`src/rtl/alarme_controle_if.sv`:
```
// Signal bundle between the alarm panel logic and the alarm controller:
// decoder trigger and panel requests in, siren/LED drives out.
interface alarme_controle_if;
    logic       S;
    logic       arm;
    logic       disarm;
    logic       siren;
    logic       armed;
    logic       pending;
    logic [3:0] event_count;

    modport master (
        output S, arm, disarm,
        input  siren, armed, pending, event_count
    );

    modport slave (
        input  S, arm, disarm,
        output siren, armed, pending, event_count
    );
endinterface

```
`src/rtl/alarme_controle.sv`:
```
// Arming controller behind the alarm decoder: exit delay, entry delay,
// bounded siren burst with automatic re-arm, and a saturating event counter.
module alarme_controle #(
    parameter int EXIT_DELAY  = 8,
    parameter int ENTRY_DELAY = 8,
    parameter int SIREN_TIME  = 16,
    parameter int CNT_W       = 8
) (
    input  logic               clk,
    input  logic               rst,
    alarme_controle_if.slave   bus
);
    typedef enum logic [2:0] {
        DESARMADO,
        SAIDA,
        ARMADO,
        ENTRADA,
        DISPARO
    } state_t;

    localparam logic [CNT_W-1:0] EXIT_LOAD  = CNT_W'(EXIT_DELAY - 1);
    localparam logic [CNT_W-1:0] ENTRY_LOAD = CNT_W'(ENTRY_DELAY - 1);
    localparam logic [CNT_W-1:0] SIREN_LOAD = CNT_W'(SIREN_TIME - 1);

    state_t           state_reg, state_next;
    logic [CNT_W-1:0] cnt_reg, cnt_next;
    logic [3:0]       event_count_reg, event_count_next;
    logic             siren_reg, armed_reg, pending_reg;

    always_comb begin
        state_next       = state_reg;
        cnt_next         = cnt_reg;
        event_count_next = event_count_reg;
        case (state_reg)
            DESARMADO: begin
                if (bus.arm) begin
                    state_next = SAIDA;
                    cnt_next   = EXIT_LOAD;
                end
            end
            SAIDA: begin
                if (cnt_reg == '0) state_next = ARMADO;
                else               cnt_next   = cnt_reg - 1'b1;
            end
            ARMADO: begin
                if (bus.S) begin
                    state_next = ENTRADA;
                    cnt_next   = ENTRY_LOAD;
                end
            end
            ENTRADA: begin
                if (cnt_reg == '0) begin
                    state_next = DISPARO;
                    cnt_next   = SIREN_LOAD;
                    if (event_count_reg != 4'hF)
                        event_count_next = event_count_reg + 4'd1;
                end else begin
                    cnt_next = cnt_reg - 1'b1;
                end
            end
            DISPARO: begin
                if (cnt_reg == '0) state_next = ARMADO;
                else               cnt_next   = cnt_reg - 1'b1;
            end
            default: begin
                state_next = DESARMADO;
                cnt_next   = '0;
            end
        endcase
        // Disarm wins over everything, including timer expiry; the event history survives.
        if (bus.disarm) begin
            state_next       = DESARMADO;
            cnt_next         = '0;
            event_count_next = event_count_reg;
        end
    end

    // Outputs are decoded from the next state so they line up with the state register.
    always_ff @(posedge clk) begin
        if (rst) begin
            state_reg       <= DESARMADO;
            cnt_reg         <= '0;
            event_count_reg <= '0;
            siren_reg       <= 1'b0;
            armed_reg       <= 1'b0;
            pending_reg     <= 1'b0;
        end else begin
            state_reg       <= state_next;
            cnt_reg         <= cnt_next;
            event_count_reg <= event_count_next;
            siren_reg       <= (state_next == DISPARO);
            armed_reg       <= (state_next == ARMADO) || (state_next == ENTRADA) ||
                               (state_next == DISPARO);
            pending_reg     <= (state_next == SAIDA) || (state_next == ENTRADA);
        end
    end

    assign bus.siren       = siren_reg;
    assign bus.armed       = armed_reg;
    assign bus.pending     = pending_reg;
    assign bus.event_count = event_count_reg;
endmodule
```
`src/flat_wrapper.sv`:
```
// flat-port wrapper written by rule: the top's interface ports become plain ports
module alarme_controle_flat 
#(
    parameter int EXIT_DELAY  = 8,
    parameter int ENTRY_DELAY = 8,
    parameter int SIREN_TIME  = 16,
    parameter int CNT_W       = 8
)
  (clk, rst, bus_S, bus_arm, bus_disarm, bus_siren, bus_armed, bus_pending, bus_event_count);
  alarme_controle_if bus_i ();
  input  logic clk;
  input  logic rst;
  input wire logic [$bits(bus_i.S)-1:0] bus_S;
  input wire logic [$bits(bus_i.arm)-1:0] bus_arm;
  input wire logic [$bits(bus_i.disarm)-1:0] bus_disarm;
  output wire logic [$bits(bus_i.siren)-1:0] bus_siren;
  output wire logic [$bits(bus_i.armed)-1:0] bus_armed;
  output wire logic [$bits(bus_i.pending)-1:0] bus_pending;
  output wire logic [$bits(bus_i.event_count)-1:0] bus_event_count;
  assign bus_i.S = bus_S;
  assign bus_i.arm = bus_arm;
  assign bus_i.disarm = bus_disarm;
  assign bus_siren = bus_i.siren;
  assign bus_armed = bus_i.armed;
  assign bus_pending = bus_i.pending;
  assign bus_event_count = bus_i.event_count;
  alarme_controle #(.EXIT_DELAY(EXIT_DELAY), .ENTRY_DELAY(ENTRY_DELAY), .SIREN_TIME(SIREN_TIME), .CNT_W(CNT_W)) u_core (.clk(clk), .rst(rst), .bus(bus_i));
endmodule
```
`config.mk`:
```
export PLATFORM = ihp-sg13g2
export DESIGN_NAME = alarme_controle_flat
export DESIGN_NICKNAME = d
export VERILOG_FILES = /design/src/rtl/alarme_controle_if.sv /design/src/rtl/alarme_controle.sv /design/src/flat_wrapper.sv
export SDC_FILE = /design/constraint.sdc
export NUM_CORES = 1
export LEC_CHECK = 0
export BUFFER_PORTS_ARGS = -buffer_cell sg13g2_buf_1
export CAP_MARGIN = 10
export CORE_UTILIZATION = 32
export CTS_BUF_LIST = sg13g2_buf_4
export DETAILED_ROUTE_END_ITERATION = 10
export PLACE_DENSITY = 0.47
export SLEW_MARGIN = 0
export SYNTH_ARGS = -nofsm -noshare
export SYNTH_HDL_FRONTEND = slang
export SYNTH_SLANG_ARGS = --single-unit
```
`constraint.sdc`:
```
create_clock -name clk -period 1.5 [get_ports clk]
set_clock_uncertainty 0.2 [all_clocks]
set_input_delay 0.15 -clock clk [delete_from_list [all_inputs] [get_ports clk]]
set_output_delay 0.15 -clock clk [all_outputs]
set_load 0.1 [all_outputs]
```
Yosys cells after proc, flatten, opt, wreduce, memory -nomap -nowiden
Cells that the tools add are included.
W data, S select, Z words.
{"block": "classes", "addsub": 2, "eq_ne": 12, "muxes": 11, "bitwise": 1, "n_reduce_logical": 9}
{"operator": "$mux W8", "count": 4}
{"operator": "$pmux W8 S4", "count": 1}
{"operator": "$mux W3", "count": 5}
{"operator": "$eq A3 B2 Y1 const B", "count": 4}
{"operator": "$pmux W3 S4", "count": 1}
{"operator": "$logic_not A8 Y1", "count": 1}
{"operator": "$sub A8 B1 Y8 const B", "count": 1}
{"operator": "$eq A3 B1 Y1 const B", "count": 2}
{"operator": "$eq A3 B3 Y1 const B", "count": 2}
{"operator": "$ne A2 B2 Y1 const B", "count": 3}
{"operator": "$add A4 B1 Y4 const B", "count": 1}
{"operator": "$ne A4 B4 Y1 const B", "count": 1}
{"operator": "$reduce_and A4 Y1", "count": 1}
{"operator": "$reduce_or A2 Y1", "count": 2}
{"operator": "$logic_not A3 Y1", "count": 1}
{"operator": "$logic_or A1 B1 Y1", "count": 3}
{"operator": "$reduce_and A3 Y1", "count": 1}
{"operator": "$not A1 Y1", "count": 1}
{"block": "totals", "register_bits": 18, "inputBits": 5, "output_inout_bits": 7, "word_cells": 41}

Longest topological paths before layout
Gate-level depths: netlist of run 1.
{"block": "depth", "ltp_word": 7, "ltp_mapped": 7, "depth_no_buf": 5}

Least setup slack after synthesis of run 1
OpenSTA, ideal clock, no wires.
{"block": "synth_path", "kind": "register to register", "from": "register u_core.state_reg[2]", "to": "register u_core.cnt_reg[4]", "setup_ns": 0.125, "t_arrival_ns": 1.268, "required_ns": 1.175, "slack_ns": -0.092, "stages_incl_launch_ff": 7, "n_path_buf": 1, "synth_period_minus_slack_ns": 1.592, "path_cell_list": "dfrbpq_1 > buf_4 > nor2b_1 > a21oi_2 > nor4_1 > o21ai_1 > a21oi_1"}
{"block": "synth_between", "elab_chain_cells": 4, "elab_cells_between_ends": 11, "classes_between": "7 x eq/ne; 1 x mux; 3 x reduce/logical"}
{"element": "start: declaration", "line_no": "alarme_controle.sv:25", "text": "state_t state_reg, state_next;"}
{"element": "start signal: assignment", "line_no": "alarme_controle.sv:88", "text": "state_reg <= state_next;"}
{"element": "$eq A3 B1 Y1 or $eq A3 B3 Y1 (tied branches)", "line_no": "alarme_controle.sv:34", "text": "case (state_reg)"}
{"element": "$reduce_or A2 Y1 (no line)"}
{"element": "$ne A2 B2 Y1 (no line)"}
{"element": "$reduce_and A3 Y1 (no line)"}
{"element": "end signal: assignment", "line_no": "alarme_controle.sv:89", "text": "cnt_reg <= cnt_next;"}
{"element": "end: declaration", "line_no": "alarme_controle.sv:26", "text": "logic [CNT_W-1:0] cnt_reg, cnt_next;"}
Several ways; a longest one is shown, not always the timed one.
A chain may end at the register's enable or synchronous reset.

Worst setup path in the final report of run 1
{"block": "layout_path", "from": "register u_core.cnt_reg[4]", "to": "register u_core.event_count_reg[3] (netlist: u_core.bus.event_count[3])"}
{"block": "layout_between", "elab_chain_cells": 2}
{"element": "$logic_not A8 Y1", "line_no": "alarme_controle.sv:52", "text": "if (cnt_reg == '0) begin"}
{"element": "$reduce_and A4 Y1 (no line)"}
{"element": "end signal: assignment", "line_no": "alarme_controle.sv:90", "text": "event_count_reg <= event_count_next;"}
{"element": "end: declaration", "line_no": "alarme_controle.sv:27", "text": "logic [3:0] event_count_reg, event_count_next;"}
Every way passes these cells.

==> results of run 1 <==
-- final cells by class --
class	count	area (um2)	share of cell area (%)
timing repair buffer	19	149	7.19
inverter	9	49.0	2.37
clock inverter	3	16.3	0.789
multi-input combinational	90	880	42.5
sequential	16	787	38.0
clock buffer	5	72.6	3.51
tie	16	116	5.61
-- worst paths after layout --
kind                                        start                        end  slack (ps)  depth (start not counted)
worst max register to register  u_core.cnt_reg[4]  u_core.bus.event_count[3]          90                          5
worst min register to register  u_core.cnt_reg[7]          u_core.cnt_reg[7]          90                          2
worst min-delay path                   bus_disarm  u_core.bus.event_count[0]          40                          4
worst max-delay path            u_core.cnt_reg[4]  u_core.bus.event_count[3]          90                          5
-- cells in the final DEF, fill, tap and decap left out, drive strengths merged --
master / netlist / final
tiehi: 1 / 16
nor2: 11 / 11
or3: 1 / 1
nor2b: 2 / 2
dfrbpq: 16 / 16
nor3: 4 / 4
mux2: 3 / 3
buf: 3 / 23
nor4: 4 / 4
and2: 3 / 3
nand3b: 1 / 1
nand3: 10 / 10
a21oi: 15 / 15
dlygate4sd3: 0 / 1
and3: 1 / 1
a22oi: 1 / 1
a21o: 1 / 1
o21ai: 16 / 16
or2: 5 / 5
inv: 9 / 12
a221oi: 1 / 1
nand2: 8 / 8
or4: 2 / 2
nand2b: 1 / 1
-- metal layers --
| metal | vias up | part of all wire (%) | track usage (%) |
|---|---|---|---|
| Metal1 | 493 | - | - |
| Metal2 | 396 | 58 | 11.0 |
| Metal3 | 7 | 41 | 5.79 |
| Metal4 | 0 | 1.2 | 0 |
| Metal5 | - | 0 | 0 |
-- power by group --
part | total, W | switching [W] | internal (W)
Combinational | 0.0000931 | 0.0000608 | 0.0000323
Clock | 0.000238 | 0.000109 | 0.000128
Sequential | 0.000594 | 0.00000583 | 0.000588
-- worst max-delay path, stage by stage (launching register included) --
cell and delay [ps]:
dfrbpq_1 220, or4_2 280, nor4_2 190, nand3_1 170
or2_1 160, a21oi_2 70
-- cells by family (layout without fill, tap and decap cells) --
kind of cell	Yosys count	count (layout)
AO/OA/AOI/OAI	34	34
buffers and inverters	12	36
flip-flops	16	16
multiplexers	3	3
other	1	16
AND/OR/NAND/NOR	53	53
-- through the flow --
| step | power, W | util, % | cells | hold slack [ps] | area, um2 |
|---|---|---|---|---|---|
| 4_1_cts | 0.000933 | 39.3 | 158 | 39.1 | 2070 |
| 3_3_place_gp | 0.000691 | 37.3 | 149 | 88.4 | 1970 |
| 6_report | 0.000925 | 39.3 | 158 | 41.4 | 2070 |
| 2_1_floorplan | 0.000668 | - | 134 | -0.103 | 1860 |
| 5_1_grt | 0.000963 | 39.3 | 158 | 67.0 | 2070 |
| 3_5_place_dp | 0.000691 | 37.3 | 149 | 87.2 | 1970 |
-- what timing repair did --
| action | in CTS | in global routing |
|---|---|---|
| hold buffers | 1 | 0 |
| resized for setup | 0 | 0 |
| endpoints found under the setup margin | 0 | 1 |
| endpoints found under the hold margin | 1 | 0 |
==> results.md, run 1 <==
- Final count of hold timing violations: 0
- Post-CTS setup buffer count: 0
- DRC: 0
- GP Congestion: 0.443
- Max Cap Viol: 0
- Part of the Yosys area used for sequential elements: 44.8%
- CTS Buffer Depth: 2
- #FFs+latches synth: 16
- Setup CP Type: reg -> reg
- Setup WS pre-CTS: 84.8 ps
- Vias: 896
- CTS tree: done
- Wire per inst: 19.6 um
- Average vias per placed instance: 5.67
- I/O pins: 12
- Share of layout cells above drive strength 1: 9.49%
- Ant. Diodes: 0
- CTS clk-pin slew, worst paths: 40 ps
- Crit. End Element: flip-flop
- Multiplexer share of the synthesized area: 3.11%
- Top cell type's share of synthesized area: 44.8%
- I/O Buffers: 11
- Top FF cell, synth: dfrbpq_1
- Final worst slack: 86.2 ps
- CP startpoint kind: flip-flop
- Cell area after synthesis: 1750 um2
- Num Clock Sinks: 16
- First-pass GRT wire length: 5.19 mm
- Setup Viol. Count Final: 0
- Number of library cell types mapped by synthesis: 27
- Lkg Pwr: 202 nW
- Simple-Gate Fraction of Synth Area: 28.3%
- Row cnt: 19
- Max Slew Vio Count: 0
- Post-synth top cells: dfrbpq_1, o21ai_1, a21oi_1
- Final antenna-violating net count: 0
- Core box area: 5270 um2
- Pwr Density: 447 nW/um2
- Compound-Gate Fraction of Synth Area: 18.9%
- Largest cells by area after synthesis: dfrbpq_1, o21ai_1, a21oi_1
- Nets: 162
- Synth area leader: dfrbpq_1
- Largest net degree at the start of global routing: 9
- Xor and xnor area share after synthesis: 0%
- Largest family of logic cells by synthesized area: simple AND/OR/NAND/NOR gates
- Initial core utilization: 33.2%
- DRT Pass-1 Iters: 4
- Fmax: 707 MHz
- Metal4 WL post-DR: 37 um
- Min-Delay Path Class: in -> reg
- Total Routed Length: 3.10 mm
- Vias in the first global route: 892
- Rel. slew slack: 83.1%
- Clock insertion delay at the later pin of the skew report: 190 ps
- Setup TNS: 0 ps
- Die height: 109 um
- Max rail drop VDD: 4640 uV
- Hpwl dp: 2.41 mm
- Worst slew pin tran: 423 ps
- Num CTS Buffers: 5
- RSZ-0062 raised after global routing: no
- Syn Area/Cell: 14.7 um2
- GRT Overall Usage: 4.01%
- Part of the cycle the worst path needs: 94.3%
- Total of warnings raised by yosys: 1
- CTS root buf: buf_4
- Area Growth Syn to Fin: 18.4%
- DR iter-0 viols: 66
- Well tap count: 0
- Initial antenna violation count: 0
- Metal3 Wirelength: 1.28 mm
- Die W: 109 um
- DIE AREA: 11900 um2
- Synth Instances: 119
- Crit path required time: 1370 ps
- Tmin final: 1410 ps
- Filler instances: 357
- Crit Path Max Fanout: 6
- CP arrival: 1280 ps
- Total grt overflow: 0
- Metal2 WL: 1.78 mm
- Max FFs per register: 8
- H-tree depth: 2
- Status: completed
- Max-fanout violation count: 0
Note: power is estimated with default switching activity, not from simulation.
==> inputs of run 2 (changes only) <==
- PLACE_DENSITY: 0.47 -> not set
==> results.md, run 2 (same netlist as run 1, synthesis figures left out) <==
- Die W: 109 um (unchanged)
- Rel. slew slack: 83.1% (about the same)
- Initial antenna violation count: 0 (unchanged)
- Hpwl dp: 2.29 mm (-4.9%)
- DRT Pass-1 Iters: 4 (unchanged)
- Buf/Inv on CP: 1 (+1)
- CTS tree: done
- CP peak stage delay: 310 ps (+30 ps)
- Area Growth Syn to Fin: 18.2%
- GRT Overall Usage: 3.71% (-0.30 points)
- Average vias per placed instance: 5.90 (+4.0%)
- Top cell family by delay on the critical path: simple AND/OR/NAND/NOR gates
- Sequential cell area: 787 um2 (unchanged)
- Max FFs per register: 8 (unchanged)
- Crit path required time: 1370 ps (about the same)
- Area of the multi-input gates: 884 um2 (+0.41%)
- Final count of hold timing violations: 0 (unchanged)
- Final antenna-violating net count: 0 (unchanged)
- CP max stage cell: or4_2
- Setup TNS: 0 ps (unchanged)
- Filler instances: 336 (-5.9%)
- Total grt overflow: 0 (unchanged)
- Crit. End Element: flip-flop
- Tmin final: 1390 ps (-28.2 ps)
- Die height: 109 um (unchanged)
- Max Cap Viol: 0 (unchanged)
- Status: completed
- Cells along the critical path: or4_2, nor4_2, nand3_1, buf_1, o21ai_1, a21oi_1
- CTS root buf: buf_4
- Wire per inst: 18.1 um (-7.5%)
- Fmax: 722 MHz (+2.0%)
- Total Routed Length: 2.85 mm (-8.1%)
- Vias in the first global route: 895 (+0.34%)
- GP Congestion: 0.457 (+3.2%)
- Clock insertion delay at the later pin of the skew report: 180 ps (about the same)
- H-tree depth: 2 (unchanged)
- Flop2flop setup slack: 110 ps (+30 ps)
- Pwr Density: 442 nW/um2 (-1.1%)
- Worst slew pin tran: 424 ps (+0.751 ps)
- Vias: 926 (+3.3%)
- I/O Buffers: 11 (unchanged)
- Most frequent cells in the layout: o21ai_1, buf_1, tiehi
- Lkg Pwr: 208 nW (+2.9%)
- DR iter-0 viols: 67 (+1.5%)
- Num CTS Buffers: 5 (unchanged)
- Core box area: 5270 um2 (unchanged)
- Nets: 161 (-0.62%)
- DRC: 0 (unchanged)
- RSZ-0062 raised after global routing: no
- CP arrival: 1250 ps (-30 ps)
- Min-Delay Path Class: in -> reg
- DIE AREA: 11900 um2 (unchanged)
- Max rail drop VDD: 4030 uV (-13%)
- Setup Viol. Count Final: 0 (unchanged)
- Post-layout util: 39.2% (-0.069 points)
- Share of layout cells above drive strength 1: 10.2% (+0.70 points)
- Max-fanout violation count: 0 (unchanged)
- CTS Buffer Depth: 2 (unchanged)
- Part of the cycle the worst path needs: 92.4% (-1.9 points)
- CP startpoint kind: flip-flop
- Setup CP Type: reg -> reg
- Initial core utilization: 33.2% (unchanged)
- Ant. Diodes: 0 (unchanged)
- First-pass GRT wire length: 4.87 mm (-6.2%)
- I/O pins: 12 (unchanged)
- Num Clock Sinks: 16 (unchanged)
- CTS clk-pin slew, worst paths: 40 ps (about the same)
- Crit Path Max Fanout: 5 (-1)
- Row cnt: 19 (unchanged)
- Well tap count: 0 (unchanged)
- Max Slew Vio Count: 0 (unchanged)
- Largest net degree at the start of global routing: 9 (unchanged)
## run 2: changes by cell type in the layout (fill, tap and decap cells not counted), sizes merged
cell	before	now
buf	23	22
## run 2: final timing paths
path	startpoint	endpoint	cells after the start
setup / recovery	u_core.cnt_reg[2]	u_core.bus.event_count[2]	6
hold / removal	bus_disarm	u_core.cnt_reg[2]	4
hold reg to reg	u_core.cnt_reg[7]	u_core.cnt_reg[7]	2
setup reg to reg	u_core.cnt_reg[2]	u_core.bus.event_count[2]	6
## run 2: layout make-up
class | count | share of cell area [%]
clock buffers | 5 | 3.51
clock inverters | 3 | 0.790
inverters | 9 | 2.37
multi-input cells | 90 | 42.8
flip-flops and latches | 16 | 38.1
tie cells | 16 | 5.62
repair buffers | 18 | 6.85
## run 2: power by group
group / total (W) / internal (W) / switching, W
Clock: 0.000225 / 0.000128 / 0.0000972
Combinational: 0.0000935 / 0.0000322 / 0.0000614
Sequential: 0.000594 / 0.000589 / 0.00000550
Total: 0.000913 / 0.000749 / 0.000164
## run 2: worst register-to-register path, delay by kind of cell, from the launching register on
kind | cells | stage delay (ps)
DFF | 1 | 200
buffers and inverters | 1 | 110
and+or+nand+nor | 3 | 620
AOI/OAI and AO/OA | 2 | 140
## run 2: stage by stage
stage                     area (um2)  hold slack [ps]  std cells  setup slack, ps  power, W
after CTS                       2060             63.8        156             84.1  0.000919
after global routing            2070             84.0        157           0.0383  0.000956
final                           2070             78.8        157              114  0.000913
after floorplan                 1860           -0.103        134             90.4  0.000668
after global placement          1950             76.4        147              127  0.000688
after detailed placement        1950             72.6        147             98.6  0.000690
## run 2: routing by layer
| metal | up-vias | wire length, um | GRT usage (%) |
|---|---|---|---|
| Metal1 | 492 | - | - |
| Metal2 | 410 | 1540 | 9.46 |
| Metal3 | 24 | 1250 | 5.85 |
| Metal4 | 0 | 65 | 0 |
| Metal5 | - | 0 | 0 |
## run 2: repair_timing
action | 4_1_cts | 5_1_grt
hold buffers | 1 | 0
resized for setup | 0 | 1
endpoints found under the hold margin | 1 | 0
endpoints found under the setup margin | 0 | 2
setup buffers | 0 | 1
==> inputs of run 3 (changes only) <==
- CTS_BUF_LIST: sg13g2_buf_4 -> sg13g2_buf_2
- PLACE_DENSITY: not set -> 0.54
==> results.md, run 3 (same netlist as run 1, synthesis figures left out) <==
- Status: completed
- Num Clock Sinks: 16 (unchanged)
- Placed Area: 1960 um2 (+0.37%)
- DIE AREA: 11900 um2 (unchanged)
- Max rail drop VDD: 4990 uV (+24%)
- Filler instances: 366 (+8.9%)
- Hpwl dp: 2.34 mm (+2.0%)
- Worst r2r path cells: 5 (-1)
- Total power: 0.000877 W (-4.0%)
- Well tap count: 0 (unchanged)
- Total Routed Length: 2.98 mm (+4.6%)
- Setup Viol. Count Final: 0 (unchanged)
- Worst reg2reg startpoint: u_core.cnt_reg[2]
- Vias: 870 (-6.0%)
- Lkg Pwr: 204 nW (-1.7%)
- Average vias per placed instance: 5.58 (-5.4%)
- Crit path required time: 1380 ps (about the same)
- I/O Buffers: 11 (unchanged)
- Post-CTS Resized: 0 (unchanged)
- Ant. Diodes: 0 (unchanged)
- Vias in the first global route: 853 (-4.7%)
- Worst slew pin tran: 420 ps (-3.58 ps)
- I/O pins: 12 (unchanged)
- First-pass GRT wire length: 4.88 mm (+0.29%)
- Crit Path Max Fanout: 5 (unchanged)
- Cells along the critical path: or4_2, nor4_2, nand3_1, or2_1, a21oi_2
- Fmax: 704 MHz (-2.4%)
- Initial core utilization: 33.2% (unchanged)
- Critical Path Start: u_core.cnt_reg[2]
- Hold_sp: bus_disarm
- Setup TNS: 0 ps (unchanged)
- DR iter-0 viols: 66 (-1.5%)
- Clock insertion delay at the later pin of the skew report: 190 ps (about the same)
- Crit. End Element: flip-flop
- Largest net degree at the start of global routing: 9 (unchanged)
- GRT Overall Usage: 3.77% (+0.060 points)
- CP max stage cell: or4_2
- Share of layout cells above drive strength 1: 10.9% (+0.71 points)
- Max Cap Viol: 0 (unchanged)
- Final count of hold timing violations: 0 (unchanged)
- Tmin final: 1420 ps (+34.7 ps)
- H-tree depth: 2 (unchanged)
- Area Growth Syn to Fin: 16.5%
- Min Hold Slack: 24.8 ps (-54.0 ps)
- DRC: 0 (unchanged)
- Post-CTS setup buffer count: 0 (unchanged)
- Die W: 109 um (unchanged)
- Row cnt: 19 (unchanged)
- Most frequent cells in the layout: o21ai_1, buf_1, tiehi
- RSZ-0062 raised after global routing: no
- CP peak stage delay: 300 ps (about the same)
- CP arrival: 1300 ps (+50 ps)
- Final antenna-violating net count: 0 (unchanged)
- CTS tree: done
- Core box area: 5270 um2 (unchanged)
- Total grt overflow: 0 (unchanged)
- Max Slew Vio Count: 0 (unchanged)
- CTS Buffer Depth: 2 (unchanged)
- CTS clk-pin slew, worst paths: 60 ps (+20 ps)
- Max FFs per register: 8 (unchanged)
- Setup CP Type: reg -> reg
- Pwr Density: 430 nW/um2 (-2.6%)
- CTS root buf: buf_2
- Area of the multi-input gates: 880 um2 (-0.41%)
- Min-Delay Path Class: in -> reg
- CP startpoint kind: flip-flop
- Max-fanout violation count: 0 (unchanged)
- Die height: 109 um (unchanged)
- Num CTS Buffers: 5 (unchanged)
- Wire per inst: 19.1 um (+5.2%)
- Initial antenna violation count: 0 (unchanged)
- Rel. slew slack: 83.2% (+0.14 points)
- Part of the cycle the worst path needs: 94.7% (+2.3 points)
- Nets: 161 (unchanged)
- Worst hold stages: 4 (unchanged)
- DRT Pass-1 Iters: 4 (unchanged)
- GP Congestion: 0.469 (+2.6%)
- Sequential cell area: 787 um2 (unchanged)
- Final std cell area, no fill: 2040 um2 (-1.4%)
-- run 3: cell types whose count changed in the layout (fill, tap and decap cells not counted) --
cell	previous run	this run
buf_4	5	0
inv_1	12	9
buf_2	1	8
nor2_2	2	1
nor2_1	9	10
-- run 3: metrics by stage --
| stage | std cells | setup slack, ps | utilization [%] |
|---|---|---|---|
| finish | 156 | 79.6 | 38.6 |
| global route | 156 | 1.90 | 38.6 |
| CTS | 156 | 76.5 | 38.6 |
| detailed placement | 148 | 101 | 37.1 |
| global placement | 148 | 123 | 37.1 |
| floorplan | 134 | 90.4 | - |
-- run 3: critical path, delay by kind of cell (launching register included) --
family	cells	cell delay (ps)
AO/OA/AOI/OAI	1	60
AND/OR/NAND/NOR	4	830
flip-flops	1	210
-- run 3: metal layers --
metal	track usage, %	up-vias	wire length, um
Metal5	0	-	0
Metal4	0	0	21
Metal3	5.82	6	1330
Metal1	-	489	-
Metal2	9.78	375	1630
-- run 3: area by class of cell --
cell class,instances,share of cell area (%)
sequential,16,38.6
timing repair buffer,18,6.95
clock buffer,7,3.12
tie,16,5.70
inverter,9,2.40
multi-input combinational,90,43.2
-- run 3: power by group --
group	switching, W	internal, W	total (W)
Clock	0.000101	0.0000912	0.000192
Sequential	0.00000632	0.000586	0.000592
Combinational	0.0000600	0.0000324	0.0000924
Total	0.000167	0.000709	0.000877
-- run 3: repair_timing --
item | 4_1_cts | 5_1_grt
hold buffers | 1 | 0
endpoints found under the setup margin | 0 | 0
hold endpoints to repair | 1 | 0
-- run 3: worst paths after layout --
path / endpoint / slack, ps
setup / recovery: u_core.bus.event_count[3] / 80
hold / removal: u_core.cnt_reg[7] / 20
setup reg to reg: u_core.bus.event_count[3] / 80
hold reg to reg: u_core.cnt_reg[7] / 100
